<file path="src/rtl/crash_sequencer_pkg.sv">
// Shared game package for the crash sequencer slice.
// Holds the player state encoding and the default frame/lives constants
// used as parameter defaults by crash_sequencer.
package crash_sequencer_pkg;

  // Legacy-compatible state encodings; the enum below reuses them so
  // existing code comparing against raw 2-bit values keeps working.
  localparam logic [1:0] S_NORMAL    = 2'd0;
  localparam logic [1:0] S_CRASH     = 2'd1;
  localparam logic [1:0] S_RESPAWN   = 2'd2;
  localparam logic [1:0] S_GAME_OVER = 2'd3;

  typedef enum logic [1:0] {
    ST_NORMAL    = S_NORMAL,
    ST_CRASH     = S_CRASH,
    ST_RESPAWN   = S_RESPAWN,
    ST_GAME_OVER = S_GAME_OVER
  } state_e;

  localparam int unsigned DEF_CRASH_FRAMES   = 60;
  localparam int unsigned DEF_RESPAWN_FRAMES = 90;
  localparam int unsigned DEF_BLINK_HALF     = 4;
  localparam int unsigned DEF_INIT_LIVES     = 3;

endpackage

</file>
<file path="src/rtl/crash_sequencer_if.sv">
// Game-logic bus between the frame/collision front end and the crash
// sequencer.
//   frame_start    : one-clk pulse per video frame
//   collisions     : [0] player/AI-car hit, [1] player/fuel-can hit
//   restart        : one-clk new-game request
//   state, lives   : current player state and remaining lives
//   speed_zero, steer_enable, player_visible, fuel_refill, game_over
//                  : player control / draw / refill outputs
// master drives the requests, slave (the sequencer) drives the status.
interface crash_sequencer_if;
  logic       frame_start;
  logic [1:0] collisions;
  logic       restart;
  logic [1:0] state;
  logic [1:0] lives;
  logic       speed_zero;
  logic       steer_enable;
  logic       player_visible;
  logic       fuel_refill;
  logic       game_over;

  modport master (
    output frame_start, collisions, restart,
    input  state, lives, speed_zero, steer_enable, player_visible,
           fuel_refill, game_over
  );

  modport slave (
    input  frame_start, collisions, restart,
    output state, lives, speed_zero, steer_enable, player_visible,
           fuel_refill, game_over
  );
endinterface

</file>
<file path="src/rtl/crash_sequencer_frame_timer.sv">
// frame_timer: frame counter for the crash sequencer.
//   clk, resetN : clock, asynchronous active-low reset
//   clear       : synchronous clear (state entry / restart), beats frame_en
//   frame_en    : advance by one on this clk
//   terminal    : saturation value for the current state
//   count       : current frame count
//   done        : count has reached terminal
module frame_timer #(
  parameter int unsigned WIDTH = 7
) (
  input  logic             clk,
  input  logic             resetN,
  input  logic             clear,
  input  logic             frame_en,
  input  logic [WIDTH-1:0] terminal,
  output logic [WIDTH-1:0] count,
  output logic             done
);

  assign done = (count == terminal);

  always_ff @(posedge clk or negedge resetN) begin
    if (!resetN) begin
      count <= '0;
    end else if (clear) begin
      count <= '0;
    end else if (frame_en && !done) begin
      count <= count + WIDTH'(1);
    end
  end

endmodule

</file>
<file path="src/rtl/crash_sequencer.sv">
// crash_sequencer: player crash / respawn / game-over sequencing.
//   clk    : system clock
//   resetN : asynchronous active-low reset
//   bus    : crash_sequencer_if.slave (frame_start, collisions, restart in;
//            state, lives, speed_zero, steer_enable, player_visible,
//            fuel_refill, game_over out)
// Everything advances only on frame_start clocks; restart acts on any clk.
module crash_sequencer
  import crash_sequencer_pkg::*;
#(
  parameter int unsigned CRASH_FRAMES   = DEF_CRASH_FRAMES,
  parameter int unsigned RESPAWN_FRAMES = DEF_RESPAWN_FRAMES,
  parameter int unsigned BLINK_HALF     = DEF_BLINK_HALF,
  parameter int unsigned INIT_LIVES     = DEF_INIT_LIVES
) (
  input logic              clk,
  input logic              resetN,
  crash_sequencer_if.slave bus
);

  localparam int unsigned MAX_FRAMES =
    (CRASH_FRAMES > RESPAWN_FRAMES) ? CRASH_FRAMES : RESPAWN_FRAMES;
  localparam int unsigned CW        = $clog2(MAX_FRAMES + 1);
  localparam int unsigned BLINK_BIT = $clog2(BLINK_HALF);

  state_e        state_q, state_d;
  logic [1:0]    lives_q, lives_d;
  logic          fuel_hist_q;
  logic          fuel_refill_q;
  logic          fuel_edge;
  logic [CW-1:0] count;
  logic [CW-1:0] terminal;
  logic          done;
  logic          timer_clear;
  logic          speed_zero, steer_enable, player_visible, game_over;

  // Terminal is N-1: the Nth frame pulse in a timed state sees done and
  // leaves, so the state spans exactly N pulses after its entry edge.
  always_comb begin
    terminal = '1;
    unique case (state_q)
      ST_CRASH:   terminal = CW'(CRASH_FRAMES - 1);
      ST_RESPAWN: terminal = CW'(RESPAWN_FRAMES - 1);
      default:    terminal = '1;
    endcase
  end

  always_comb begin
    state_d = state_q;
    lives_d = lives_q;
    if (bus.restart) begin
      state_d = ST_NORMAL;
      lives_d = 2'(INIT_LIVES);
    end else if (bus.frame_start) begin
      unique case (state_q)
        ST_NORMAL: begin
          if (bus.collisions[0]) begin
            state_d = ST_CRASH;
            if (lives_q != '0) lives_d = lives_q - 2'd1;
          end
        end
        ST_CRASH: begin
          if (done) state_d = (lives_q != '0) ? ST_RESPAWN : ST_GAME_OVER;
        end
        ST_RESPAWN: begin
          if (done) state_d = ST_NORMAL;
        end
        default: ;
      endcase
    end
  end

  // A crash in the same frame suppresses the refill.
  assign fuel_edge = bus.frame_start && (state_q == ST_NORMAL) &&
                     bus.collisions[1] && !fuel_hist_q && !bus.collisions[0];

  assign timer_clear = bus.restart || (state_d != state_q);

  always_ff @(posedge clk or negedge resetN) begin
    if (!resetN) begin
      state_q       <= ST_NORMAL;
      lives_q       <= 2'(INIT_LIVES);
      fuel_hist_q   <= 1'b0;
      fuel_refill_q <= 1'b0;
    end else begin
      state_q <= state_d;
      lives_q <= lives_d;
      if (bus.restart) begin
        fuel_hist_q   <= 1'b0;
        fuel_refill_q <= 1'b0;
      end else begin
        fuel_refill_q <= fuel_edge;
        if (bus.frame_start) fuel_hist_q <= bus.collisions[1];
      end
    end
  end

  frame_timer #(
    .WIDTH(CW)
  ) u_frame_timer (
    .clk     (clk),
    .resetN  (resetN),
    .clear   (timer_clear),
    .frame_en(bus.frame_start),
    .terminal(terminal),
    .count   (count),
    .done    (done)
  );

  always_comb begin
    speed_zero     = 1'b0;
    steer_enable   = 1'b1;
    player_visible = 1'b1;
    game_over      = 1'b0;
    unique case (state_q)
      ST_CRASH: begin
        speed_zero   = 1'b1;
        steer_enable = 1'b0;
      end
      ST_RESPAWN: begin
        // Visible while the blink bit of the frame count is clear.
        player_visible = ((count & (CW'(1) << BLINK_BIT)) == '0);
      end
      ST_GAME_OVER: begin
        speed_zero   = 1'b1;
        steer_enable = 1'b0;
        game_over    = 1'b1;
      end
      default: ;
    endcase
  end

  assign bus.state          = state_q;
  assign bus.lives          = lives_q;
  assign bus.speed_zero     = speed_zero;
  assign bus.steer_enable   = steer_enable;
  assign bus.player_visible = player_visible;
  assign bus.fuel_refill    = fuel_refill_q;
  assign bus.game_over      = game_over;

endmodule

</file>
<file path="src/flat_wrapper.sv">
// flat-port wrapper written by rule: the top's interface ports become plain ports
module crash_sequencer_flat import crash_sequencer_pkg::*;
#(
  parameter int unsigned CRASH_FRAMES   = DEF_CRASH_FRAMES,
  parameter int unsigned RESPAWN_FRAMES = DEF_RESPAWN_FRAMES,
  parameter int unsigned BLINK_HALF     = DEF_BLINK_HALF,
  parameter int unsigned INIT_LIVES     = DEF_INIT_LIVES
)
  (clk, resetN, bus_frame_start, bus_collisions, bus_restart, bus_state, bus_lives, bus_speed_zero, bus_steer_enable, bus_player_visible, bus_fuel_refill, bus_game_over);
  crash_sequencer_if bus_i ();
  input logic clk;
  input logic resetN;
  input wire logic [$bits(bus_i.frame_start)-1:0] bus_frame_start;
  input wire logic [$bits(bus_i.collisions)-1:0] bus_collisions;
  input wire logic [$bits(bus_i.restart)-1:0] bus_restart;
  output wire logic [$bits(bus_i.state)-1:0] bus_state;
  output wire logic [$bits(bus_i.lives)-1:0] bus_lives;
  output wire logic [$bits(bus_i.speed_zero)-1:0] bus_speed_zero;
  output wire logic [$bits(bus_i.steer_enable)-1:0] bus_steer_enable;
  output wire logic [$bits(bus_i.player_visible)-1:0] bus_player_visible;
  output wire logic [$bits(bus_i.fuel_refill)-1:0] bus_fuel_refill;
  output wire logic [$bits(bus_i.game_over)-1:0] bus_game_over;
  assign bus_i.frame_start = bus_frame_start;
  assign bus_i.collisions = bus_collisions;
  assign bus_i.restart = bus_restart;
  assign bus_state = bus_i.state;
  assign bus_lives = bus_i.lives;
  assign bus_speed_zero = bus_i.speed_zero;
  assign bus_steer_enable = bus_i.steer_enable;
  assign bus_player_visible = bus_i.player_visible;
  assign bus_fuel_refill = bus_i.fuel_refill;
  assign bus_game_over = bus_i.game_over;
  crash_sequencer #(.CRASH_FRAMES(CRASH_FRAMES), .RESPAWN_FRAMES(RESPAWN_FRAMES), .BLINK_HALF(BLINK_HALF), .INIT_LIVES(INIT_LIVES)) u_core (.clk(clk), .resetN(resetN), .bus(bus_i));
endmodule
</file>
<file path="config.mk">
export PLATFORM = ihp-sg13g2
export DESIGN_NAME = crash_sequencer_flat
export DESIGN_NICKNAME = d
export VERILOG_FILES = /design/src/rtl/crash_sequencer_pkg.sv /design/src/rtl/crash_sequencer_if.sv /design/src/rtl/crash_sequencer_frame_timer.sv /design/src/rtl/crash_sequencer.sv /design/src/flat_wrapper.sv
export SDC_FILE = /design/constraint.sdc
export NUM_CORES = 1
export LEC_CHECK = 0
export ABC_AREA = 1
export BUFFER_PORTS_ARGS = -buffer_cell sg13g2_buf_2
export CORE_AREA = 22 22 85 88
export CTS_CLUSTER_SIZE = 4
export DETAILED_ROUTE_END_ITERATION = 8
export DIE_AREA = 0 0 107 110
export SYNTH_ARGS = -nofsm -noshare
export SYNTH_HDL_FRONTEND = slang
export SYNTH_SLANG_ARGS = --single-unit
</file>
<file path="constraint.sdc">
create_clock -name clk -period 2.68 [get_ports clk]
set_clock_uncertainty 0.1 [all_clocks]
set_input_delay 0.134 -clock clk [delete_from_list [all_inputs] [get_ports clk]]
set_output_delay 0.134 -clock clk [all_outputs]
set_load 0.01 [all_outputs]
</file>
==> out/metrics.cfg, run 1 <==
[route]
first_pass_iters = 4
detail_route.vias_per_cell = 5.72
finalWirelength_um = 2670
wl_per_cell_um = 20.3
routed-via-count = 755
route.antenna.remaining_nets = 0
drc_errors = 0
drt-initial-drc-count = 34

[pwr]
power.ir.vdd_worst_mv = 0.782
cellLeakagePower_nw = 153
power_density_mw_per_mm2 = 225

[sta]
setup_viol = 0
setup-tns-final_ns = 0
final.period_utilization = 0.544
timing.slew.headroom = 0.864
pins_over_their_fanout_limit = 0
slew_viol_final = 0
grt_setup_unrepaired = false
hold_violations = 0
hold_ws_ns = 0.0266
finalWorstPathRequiredPeriod_ns = 1.46
fmax_ghz = 0.685
max_slew.worst_pin.slew_ns = 0.340

[critical_path]
r2r_end = u_core.u_frame_timer.count[3]$_DFFE_PN0P_
crit_path_start = u_core.bus.state[0]$_DFF_PN0_
critical_path.endpoint = u_core.u_frame_timer.count[3]$_DFFE_PN0P_
critical_path_peak_fanout = 8
timing.critical_path.cells = buf_1 > inv_4 > nand2_2 > nand2_2 > xnor2_1 > nand2_2 > buf_1 > nand3_1 > nand2_1 > nand2_1 > nor2_1
worstSetupPathType = reg2reg
crit_path_start_kind = flip-flop
r2r_slack_ns = 1.22
timing.rr.start = u_core.bus.state[0]$_DFF_PN0_
critical_path.slowest_cell = sg13g2_dfrbpq_1
worstPathRequired_ns = 2.63
cp_common_cell = sg13g2_nand2_2
reg2reg_depth = 11
endpoint_kind = flip-flop
timing.critical_path.slowest_cell_delay_ns = 0.22
arrival_ns = 1.41

[placement]
detailedPlacementHpwl_um = 2100
port_buffers = 14
place_area_mm2 = 0.00158
placed_cells = 126
gp_congestion = 0.462

[synth]
combinational_family_with_the_most_area_after_synthesis = simple AND/OR/NAND/NOR gates
synth_area_mm2 = 0.00149
muxShareOfSynthArea = 0
synth-warning-count = 1
ys_seq_area_frac = 0.427
synthesis_stage_register_bit_count = 13
synth_compound_area_frac = 0.0243
post_synth_inst_count = 112
yosys.area_share.xor_xnor = 0.0292
number_of_library_cell_types_mapped_by_synthesis = 20
syn_area_cell_um2 = 13.3
syn-num-nets = 118
yosys.area_share.simple = 0.408

[floorplan]
std_cell_rows = 17
floorplan.core_area_mm2 = 0.00404
floorplan.die.height_um = 110
die-area_mm2 = 0.0118
start_util = 0.369
floorplan.io_pins = 15
tap_cells = 0
die_width_um = 107

[cts]
cts.clk_slew.worst_paths_ns = 0.08
cts_made_buffers = 3
root_buffer = sg13g2_buf_2
clkSinkCount = 13
cts_buffer_depth = 2
clk-insertion-delay-late_ns = 0.18
cts_tree = built
clock_tree.htree_level_count = 1
post_cts_resized = 0

[cells_and_area]
stdcell_area_mm2 = 0.00165
instances_no_fill = 132
final.fill_count = 270
final_nets = 139
diodes = 0
area.growth.synth_to_final_pct = 10.6
drive_gt1_frac = 0.220
finish.utilization = 0.408

[outcome]
run_status = complete, no violations

[grt]
grtUsageTotal = 0.0332
antenna_found_initial = 0
vias_in_the_first_global_route = 738
largest_net_degree_at_the_start_of_global_routing = 9
grt_first_pass_wirelength_um = 4320
globalRoute.totalOverflow = 0

[min_path]
timing.hold.worst.class = in2reg

[run]
drv.max_cap_violation_count = 0

[critical path: cells and delay by family (launching register included)]
kind                      cells  cell delay [ns]
xor gates and xnor gates      1             0.13
buffers and inverters         3             0.40
DFF                           1             0.22
and+or+nand+nor               7             0.47
[how the worst min path moves through the flow]
stage                                              start                                to  cells past startpoint
after floorplan                              bus_restart   u_core.bus.lives[1]$_DFFE_PN1P_                      1
after global placement    u_core.fuel_hist_q$_DFFE_PN0P_  u_core.bus.fuel_refill$_DFF_PN0_                      1
after detailed placement  u_core.fuel_hist_q$_DFFE_PN0P_  u_core.bus.fuel_refill$_DFF_PN0_                      1
after CTS                              bus_collisions[1]  u_core.bus.fuel_refill$_DFF_PN0_                      3
after global routing                   bus_collisions[1]  u_core.bus.fuel_refill$_DFF_PN0_                      3
final                                  bus_collisions[1]  u_core.bus.fuel_refill$_DFF_PN0_                      3
[report_power, final]
part           switching [mW]  total, mW  internal [mW]
clock                  0.0423     0.0662         0.0237
combinational          0.0209     0.0349         0.0140
sequential            0.00293      0.269          0.266
[Yosys cell counts (all sizes together)]
cell type	instances	area, µm²
nor3	3	34.5
nor2	17	131
a21oi	4	36.3
inv	16	103
nand2b	1	9.07
xnor2	3	43.5
nand2	33	258
nor2b	2	21.8
buf	4	63.5
nand4	4	43.5
nand3	11	99.8
nor4	1	10.9
dfrbpq	13	637
[registers in the layout, indices dropped and copies added, names as in the netlist]
signal                      cells
u_core.bus.fuel_refill          1
u_core.bus.lives                2
u_core.u_frame_timer.count      7
u_core.fuel_hist_q              1
u_core.bus.state                2
[kinds of logic (layout without fill, tap and decap cells)]
logic type,after synthesis,count (layout)
simple gates,72,72
buf+inv,20,40
xor+xnor,3,3
compound gates,4,4
flops,13,13
[metrics by stage]
step / power [mW] / setup WS [ns]
floorplan: 0.296 / 1.56
global route: 0.381 / 1.11
global placement: 0.308 / 1.33
finish: 0.370 / 1.22
detailed placement: 0.309 / 1.26
CTS: 0.373 / 1.23
[area by class of cell]
cell class | instances | area, µm² | share of cell area
clock inverters | 1 | 5.44 | 0.00330
inverters | 16 | 103 | 0.0627
repair buffers | 20 | 189 | 0.114
multi-input cells | 79 | 688 | 0.417
clock buffers | 3 | 27.2 | 0.0165
flip-flops and latches | 13 | 637 | 0.386
[layout by cell type, fill, tap and decap left out]
cell and count:
sg13g2_nor3_1 2, sg13g2_nor3_2 1, sg13g2_dfrbpq_1 13, sg13g2_nor2b_1 1, sg13g2_nand4_1 4, sg13g2_buf_1 4
sg13g2_nor2b_2 1, sg13g2_inv_4 3, sg13g2_buf_2 17, sg13g2_inv_1 14, sg13g2_nor2_2 2, sg13g2_nand3_1 11
sg13g2_nor2_1 15, sg13g2_xnor2_1 3, sg13g2_nand2_1 28, sg13g2_nand2_2 5, sg13g2_a21oi_1 4, sg13g2_dlygate4sd3_1 2
sg13g2_nand2b_1 1, sg13g2_nor4_1 1
[repair_timing]
action	4_1_cts	5_1_grt
setup buffers	0	0
hold buffers	2	0
endpoints found under the hold margin	3	0
[per-layer routing]
metal   global-route usage  share of wire  wire length, µm  vias up
Metal5                   0              0                0        -
Metal3              0.0433           0.39             1050       20
Metal2              0.0952           0.57             1530      329
Metal4                   0          0.033               87        0
Metal1                   -              -                -      406
Note: power is estimated with default switching activity, not from simulation.
==> run 2: changes to the inputs <==
==> constraint.sdc (replaced) <==
create_clock -name clk -period 1.42 [get_ports clk]
set_clock_uncertainty 0.1 [all_clocks]
set_input_delay 0.071 -clock clk [delete_from_list [all_inputs] [get_ports clk]]
set_output_delay 0.071 -clock clk [all_outputs]
set_load 0.01 [all_outputs]
==> out/metrics.cfg, run 2 (synthesized netlist as in run 1, its figures left out) <==
[run]
drv.max_cap_violation_count = 0  ; unchanged

[sta]
finalWorstSetupSlack_ns = 0.131  ; -1.09 ns
finalWorstPathRequiredPeriod_ns = 1.29
fmax_ghz = 0.776
hold_ws_ns = 0.0114  ; -0.0152 ns
hold_violations = 0  ; unchanged
setup-tns-final_ns = 0  ; unchanged
slew_viol_final = 0  ; unchanged
grt_setup_unrepaired = false
timing.slew.headroom = 0.905  ; +0.0409
pins_over_their_fanout_limit = 0  ; unchanged
final.period_utilization = 0.908
setup_viol = 0  ; unchanged
max_slew.worst_pin.slew_ns = 0.237  ; -0.103 ns

[cells_and_area]
flip_flop_count_of_the_largest_register_after_layout = 7  ; unchanged
regMostFlops = u_core.u_frame_timer.count
diodes = 0  ; unchanged
drive_gt1_frac = 0.222  ; +0.00253
register_area_um2 = 637  ; unchanged
mostFrequentLayoutCell = sg13g2_nand2_1
final_nets = 142  ; +2.2%
instances_no_fill = 135  ; +2.3%
layout.cells.most_common_list = sg13g2_nand2_1 (28), sg13g2_buf_2 (18), sg13g2_nor2_1 (15)
area.growth.synth_to_final_pct = 13.4
multi_input_area_um2 = 688  ; unchanged
finish.utilization = 0.419  ; +0.0103
final.fill_count = 272  ; +0.74%

[grt]
antenna_found_initial = 0  ; unchanged
globalRoute.totalOverflow = 0  ; unchanged
grt_first_pass_wirelength_um = 4440  ; +2.7%
metal4_usage = 0.00163  ; +0.00163
gr-max-usage-layer = Metal2
global_route.usage.metal3 = 0.0417  ; -0.00159
vias_in_the_first_global_route = 716  ; -3.0%
metal2_global_route_usage = 0.101  ; +0.00572
largest_net_degree_at_the_start_of_global_routing = 9  ; unchanged
grtUsageTotal = 0.0343  ; +0.00117

[pwr]
power_density_mw_per_mm2 = 413  ; +84%
power.switching_fraction = 0.173  ; -0.00564
seq_power_share = 0.732  ; +0.005
power_switching_mw = 0.121  ; +82%
power.ir.vdd_worst_mv = 1.68  ; +120%
cellLeakagePower_nw = 149  ; -2.5%
comb_power_share = 0.097  ; +0.003
power.share.clock = 0.171  ; -0.008
cellInternalPower_mw = 0.577  ; +90%

[placement]
dpl_worst_slack_ns = 0.166  ; -1.10 ns
gp_congestion = 0.462  ; unchanged
detailedPlacementHpwl_um = 2160  ; +2.7%
port_buffers = 14  ; unchanged
placed_cells = 127  ; +0.79%

[cts]
cts_made_buffers = 3  ; unchanged
cts_tree = built
clkSinkCount = 13  ; unchanged
clock_tree.htree_level_count = 1  ; unchanged
root_buffer = sg13g2_buf_2
cts_setup_buffers = 0  ; unchanged
cts_buffer_depth = 2  ; unchanged
clk-insertion-delay-late_ns = 0.17  ; about the same
cts.clk_slew.worst_paths_ns = 0.08  ; about the same

[floorplan]
floorplan.core_area_mm2 = 0.00404  ; unchanged
die-area_mm2 = 0.0118  ; unchanged
start_util = 0.369  ; unchanged
die_width_um = 107  ; unchanged
floorplan.die.height_um = 110  ; unchanged
std_cell_rows = 17  ; unchanged
tap_cells = 0  ; unchanged
floorplan.io_pins = 15  ; unchanged

[critical_path]
arrival_ns = 1.25  ; -0.16 ns
critical_path_peak_fanout = 4  ; -4
endpoint_kind = flip-flop
crit_path_start_kind = input port
worstPathRequired_ns = 1.38  ; -1.25 ns
worstSetupPathType = in2reg

[route]
drt-initial-drc-count = 77  ; +130%
wl_per_cell_um = 20.1  ; -0.94%
routed-via-count = 734  ; -2.8%
drc_errors = 0  ; unchanged
first_pass_iters = 3  ; -1
route.antenna.remaining_nets = 0  ; unchanged
detail_route.vias_per_cell = 5.44  ; -4.9%
finalWirelength_um = 2710  ; +1.3%

[min_path]
timing.hold.worst.class = in2async

[outcome]
run_status = complete, no violations

==> run 2: cell count changes in the layout (fill, tap and decap cells not counted), sizes merged <==
cell,before,now
buf,21,22
dlygate4sd3,2,4
==> run 2: routing by layer <==
metal	part of all wire	wire length (µm)
Metal4	0.018	49
Metal3	0.37	989
Metal5	0	0
Metal2	0.62	1670
==> run 2: repair_timing <==
item / in CTS / in global routing
resized for setup: 0 / 0
hold buffers: 4 / 0
hold endpoints to repair: 4 / 0
endpoints found under the setup margin: 0 / 0
==> run 2: cell type report <==
type | count | share of cell area
inverter | 16 | 0.0612
sequential | 13 | 0.377
clock buffer | 3 | 0.0161
multi-input combinational | 79 | 0.407
timing repair buffer | 23 | 0.136
clock inverter | 1 | 0.00322
==> run 2: worst paths after layout <==
| check | from | end | slack (ns) | depth (start not counted) |
|---|---|---|---|---|
| hold reg to reg | u_core.bus.lives[0]$_DFFE_PN1P_ | u_core.bus.lives[0]$_DFFE_PN1P_ | 0.24 | 2 |
| max in group asynchronous | resetN | u_core.bus.fuel_refill$_DFF_PN0_ | 0.90 | 2 |
| min in group clk | bus_frame_start | u_core.bus.lives[0]$_DFFE_PN1P_ | 0.04 | 3 |
| setup / recovery | bus_restart | u_core.bus.fuel_refill$_DFF_PN0_ | 0.13 | 6 |
| setup reg to reg | u_core.bus.state[1]$_DFF_PN0_ | u_core.u_frame_timer.count[4]$_DFFE_PN0P_ | 0.16 | 10 |
| hold / removal | resetN | u_core.u_frame_timer.count[3]$_DFFE_PN0P_ | 0.01 | 1 |
==> run 2: worst max-delay path, cell delays in order <==
cell and delay [ns]:
sg13g2_dlygate4sd3_1 0.36, sg13g2_buf_2 0.10, sg13g2_nor2_1 0.12, sg13g2_nand2_1 0.11, sg13g2_nor4_1 0.10, sg13g2_dlygate4sd3_1 0.39
==> run 2: stage by stage <==
stage | instance area (µm²) | power (mW)
after floorplan | 1490 | 0.558
after global placement | 1590 | 0.583
after detailed placement | 1590 | 0.584
after CTS | 1690 | 0.702
after global routing | 1690 | 0.724
final | 1690 | 0.698
==> run 2: power by group through the flow <==
stage | clock, mW | combinational [mW] | sequential [mW]
floorplan | 0 | 0.0368 | 0.522
finish | 0.120 | 0.0676 | 0.511
CTS | 0.124 | 0.0680 | 0.510
detailed placement | 0 | 0.0618 | 0.522
global route | 0.139 | 0.0750 | 0.510
global placement | 0 | 0.0607 | 0.522
==> run 3: changes to the inputs <==
--- a/config.mk
+++ b/config.mk
@@ -11,6 +11,8 @@
 export CTS_CLUSTER_SIZE = 4
 export DETAILED_ROUTE_END_ITERATION = 8
 export DIE_AREA = 0 0 107 110
+export MAX_ROUTING_LAYER = Metal4
+export SKIP_LAST_GASP = 1
 export SYNTH_ARGS = -nofsm -noshare
 export SYNTH_HDL_FRONTEND = slang
 export SYNTH_SLANG_ARGS = --single-unit
==> out/metrics.cfg, run 3 (synthesized netlist as in run 1, its figures left out) <==
[cells_and_area]
flip_flop_count_of_the_largest_register_after_layout = 7  ; unchanged
multi_input_area_um2 = 688  ; unchanged
drive_gt1_frac = 0.222  ; unchanged
layout.cells.most_common_list = sg13g2_nand2_1 (28), sg13g2_buf_2 (18), sg13g2_nor2_1 (15)
instances_no_fill = 135  ; unchanged
mostFrequentLayoutCell = sg13g2_nand2_1
area.growth.synth_to_final_pct = 13.4  ; unchanged
final.fill_count = 272  ; unchanged
regMostFlops = u_core.u_frame_timer.count
register_area_um2 = 637  ; unchanged
diodes = 0  ; unchanged
final_nets = 142  ; unchanged

[sta]
final.period_utilization = 0.906  ; -0.00179
max_slew.worst_pin.slew_ns = 0.239  ; +0.00156 ns
grt_setup_unrepaired = false
timing.slew.headroom = 0.905  ; about the same
fmax_ghz = 0.778  ; +0.20%
setup-tns-final_ns = 0  ; unchanged
pins_over_their_fanout_limit = 0  ; unchanged
slew_viol_final = 0  ; unchanged
setup_viol = 0  ; unchanged
hold_violations = 0  ; unchanged
finalWorstPathRequiredPeriod_ns = 1.29  ; -0.00254 ns

[cts]
clock_tree.htree_level_count = 1  ; unchanged
cts_made_buffers = 3  ; unchanged
root_buffer = sg13g2_buf_2
clkSinkCount = 13  ; unchanged
cts_buffer_depth = 2  ; unchanged
cts.clk_slew.worst_paths_ns = 0.08  ; about the same
post_cts_resized = 0  ; unchanged
clk-insertion-delay-late_ns = 0.17  ; about the same
cts_tree = built

[floorplan]
floorplan.core_area_mm2 = 0.00404  ; unchanged
floorplan.die.height_um = 110  ; unchanged
die-area_mm2 = 0.0118  ; unchanged
tap_cells = 0  ; unchanged
floorplan.io_pins = 15  ; unchanged
std_cell_rows = 17  ; unchanged
die_width_um = 107  ; unchanged
start_util = 0.369  ; unchanged

[route]
finalWirelength_um = 2700  ; -0.15%
first_pass_iters = 4  ; +1
detail_route.vias_per_cell = 5.49  ; +0.95%
drc_errors = 0  ; unchanged
drt-initial-drc-count = 71  ; -7.8%
routed-via-count = 741  ; +0.95%
route.antenna.remaining_nets = 0  ; unchanged
wl_per_cell_um = 20.0  ; -0.15%

[placement]
detailedPlacementHpwl_um = 2160  ; unchanged
gp_congestion = 0.566  ; +22%
placed_cells = 127  ; unchanged
port_buffers = 14  ; unchanged

[pwr]
cellLeakagePower_nw = 149  ; unchanged
power_density_mw_per_mm2 = 413  ; about the same
power.ir.vdd_worst_mv = 1.68  ; about the same

[grt]
grt_first_pass_wirelength_um = 4460  ; +0.65%
global_route.usage.metal3 = 0.0417  ; unchanged
globalRoute.totalOverflow = 0  ; unchanged
largest_net_degree_at_the_start_of_global_routing = 9  ; unchanged
vias_in_the_first_global_route = 718  ; +0.28%
metal4_usage = 0.00163  ; unchanged
antenna_found_initial = 0  ; unchanged
grtUsageTotal = 0.0475  ; +0.0132
metal2_global_route_usage = 0.101  ; unchanged
gr-max-usage-layer = Metal2

[critical_path]
arrival_ns = 1.25  ; about the same
endpoint_kind = flip-flop
critical_path_peak_fanout = 4  ; unchanged
worstPathRequired_ns = 1.38  ; about the same
worstSetupPathType = in2reg
crit_path_start_kind = input port

[outcome]
run_status = complete, no violations

[run]
drv.max_cap_violation_count = 0  ; unchanged

[min_path]
timing.hold.worst.class = in2async

## run 3: final timing paths
check	startpoint	endpoint	slack, ns	depth (start not counted)
hold / removal	resetN	u_core.u_frame_timer.count[3]$_DFFE_PN0P_	0.01	1
min in group clk	bus_frame_start	u_core.bus.lives[0]$_DFFE_PN1P_	0.04	3
setup / recovery	bus_restart	u_core.bus.fuel_refill$_DFF_PN0_	0.13	6
max in group asynchronous	resetN	u_core.fuel_hist_q$_DFFE_PN0P_	0.90	2
setup reg to reg	u_core.bus.state[1]$_DFF_PN0_	u_core.u_frame_timer.count[4]$_DFFE_PN0P_	0.15	10
hold reg to reg	u_core.bus.lives[0]$_DFFE_PN1P_	u_core.bus.lives[0]$_DFFE_PN1P_	0.24	2
## run 3: power breakdown
group / switching, mW / internal [mW]
combinational: 0.0386 / 0.0290
sequential: 0.00730 / 0.503
clock: 0.0751 / 0.0447
## run 3: cell type report
type                       instances  area share
inverter                          16      0.0612
timing repair buffer              23       0.136
multi-input combinational         79       0.407
clock inverter                     1     0.00322
sequential                        13       0.377
clock buffer                       3      0.0161
## run 3: layer usage
layer	part of all wire	vias up	wire length, µm
Metal5	0	-	0
Metal4	0.022	0	60
Metal3	0.37	10	996
Metal2	0.61	326	1650
Metal1	-	405	-
## run 3: repair_timing
item / in CTS / in global routing
hold buffers: 4 / 0
setup buffers: 0 / 0
hold endpoints to repair: 4 / 0
## run 3: worst max-delay path, cell delays in order
cell	delay, ns
sg13g2_dlygate4sd3_1	0.36
sg13g2_buf_2	0.10
sg13g2_nor2_1	0.11
sg13g2_nand2_1	0.11
sg13g2_nor4_1	0.10
sg13g2_dlygate4sd3_1	0.39
## run 3: stage by stage
step                      total power, mW  hold slack [ns]   util  setup slack (ns)  instance area [µm²]
final                               0.698           0.0122  0.419             0.134                 1690
after global routing                0.724          0.00171  0.419            0.0389                 1690
after CTS                           0.702           0.0128  0.419             0.149                 1690
after detailed placement            0.584           0.0994  0.394             0.166                 1590
after global placement              0.583            0.103  0.394             0.220                 1590
after floorplan                     0.558           0.0237      -             0.304                 1490
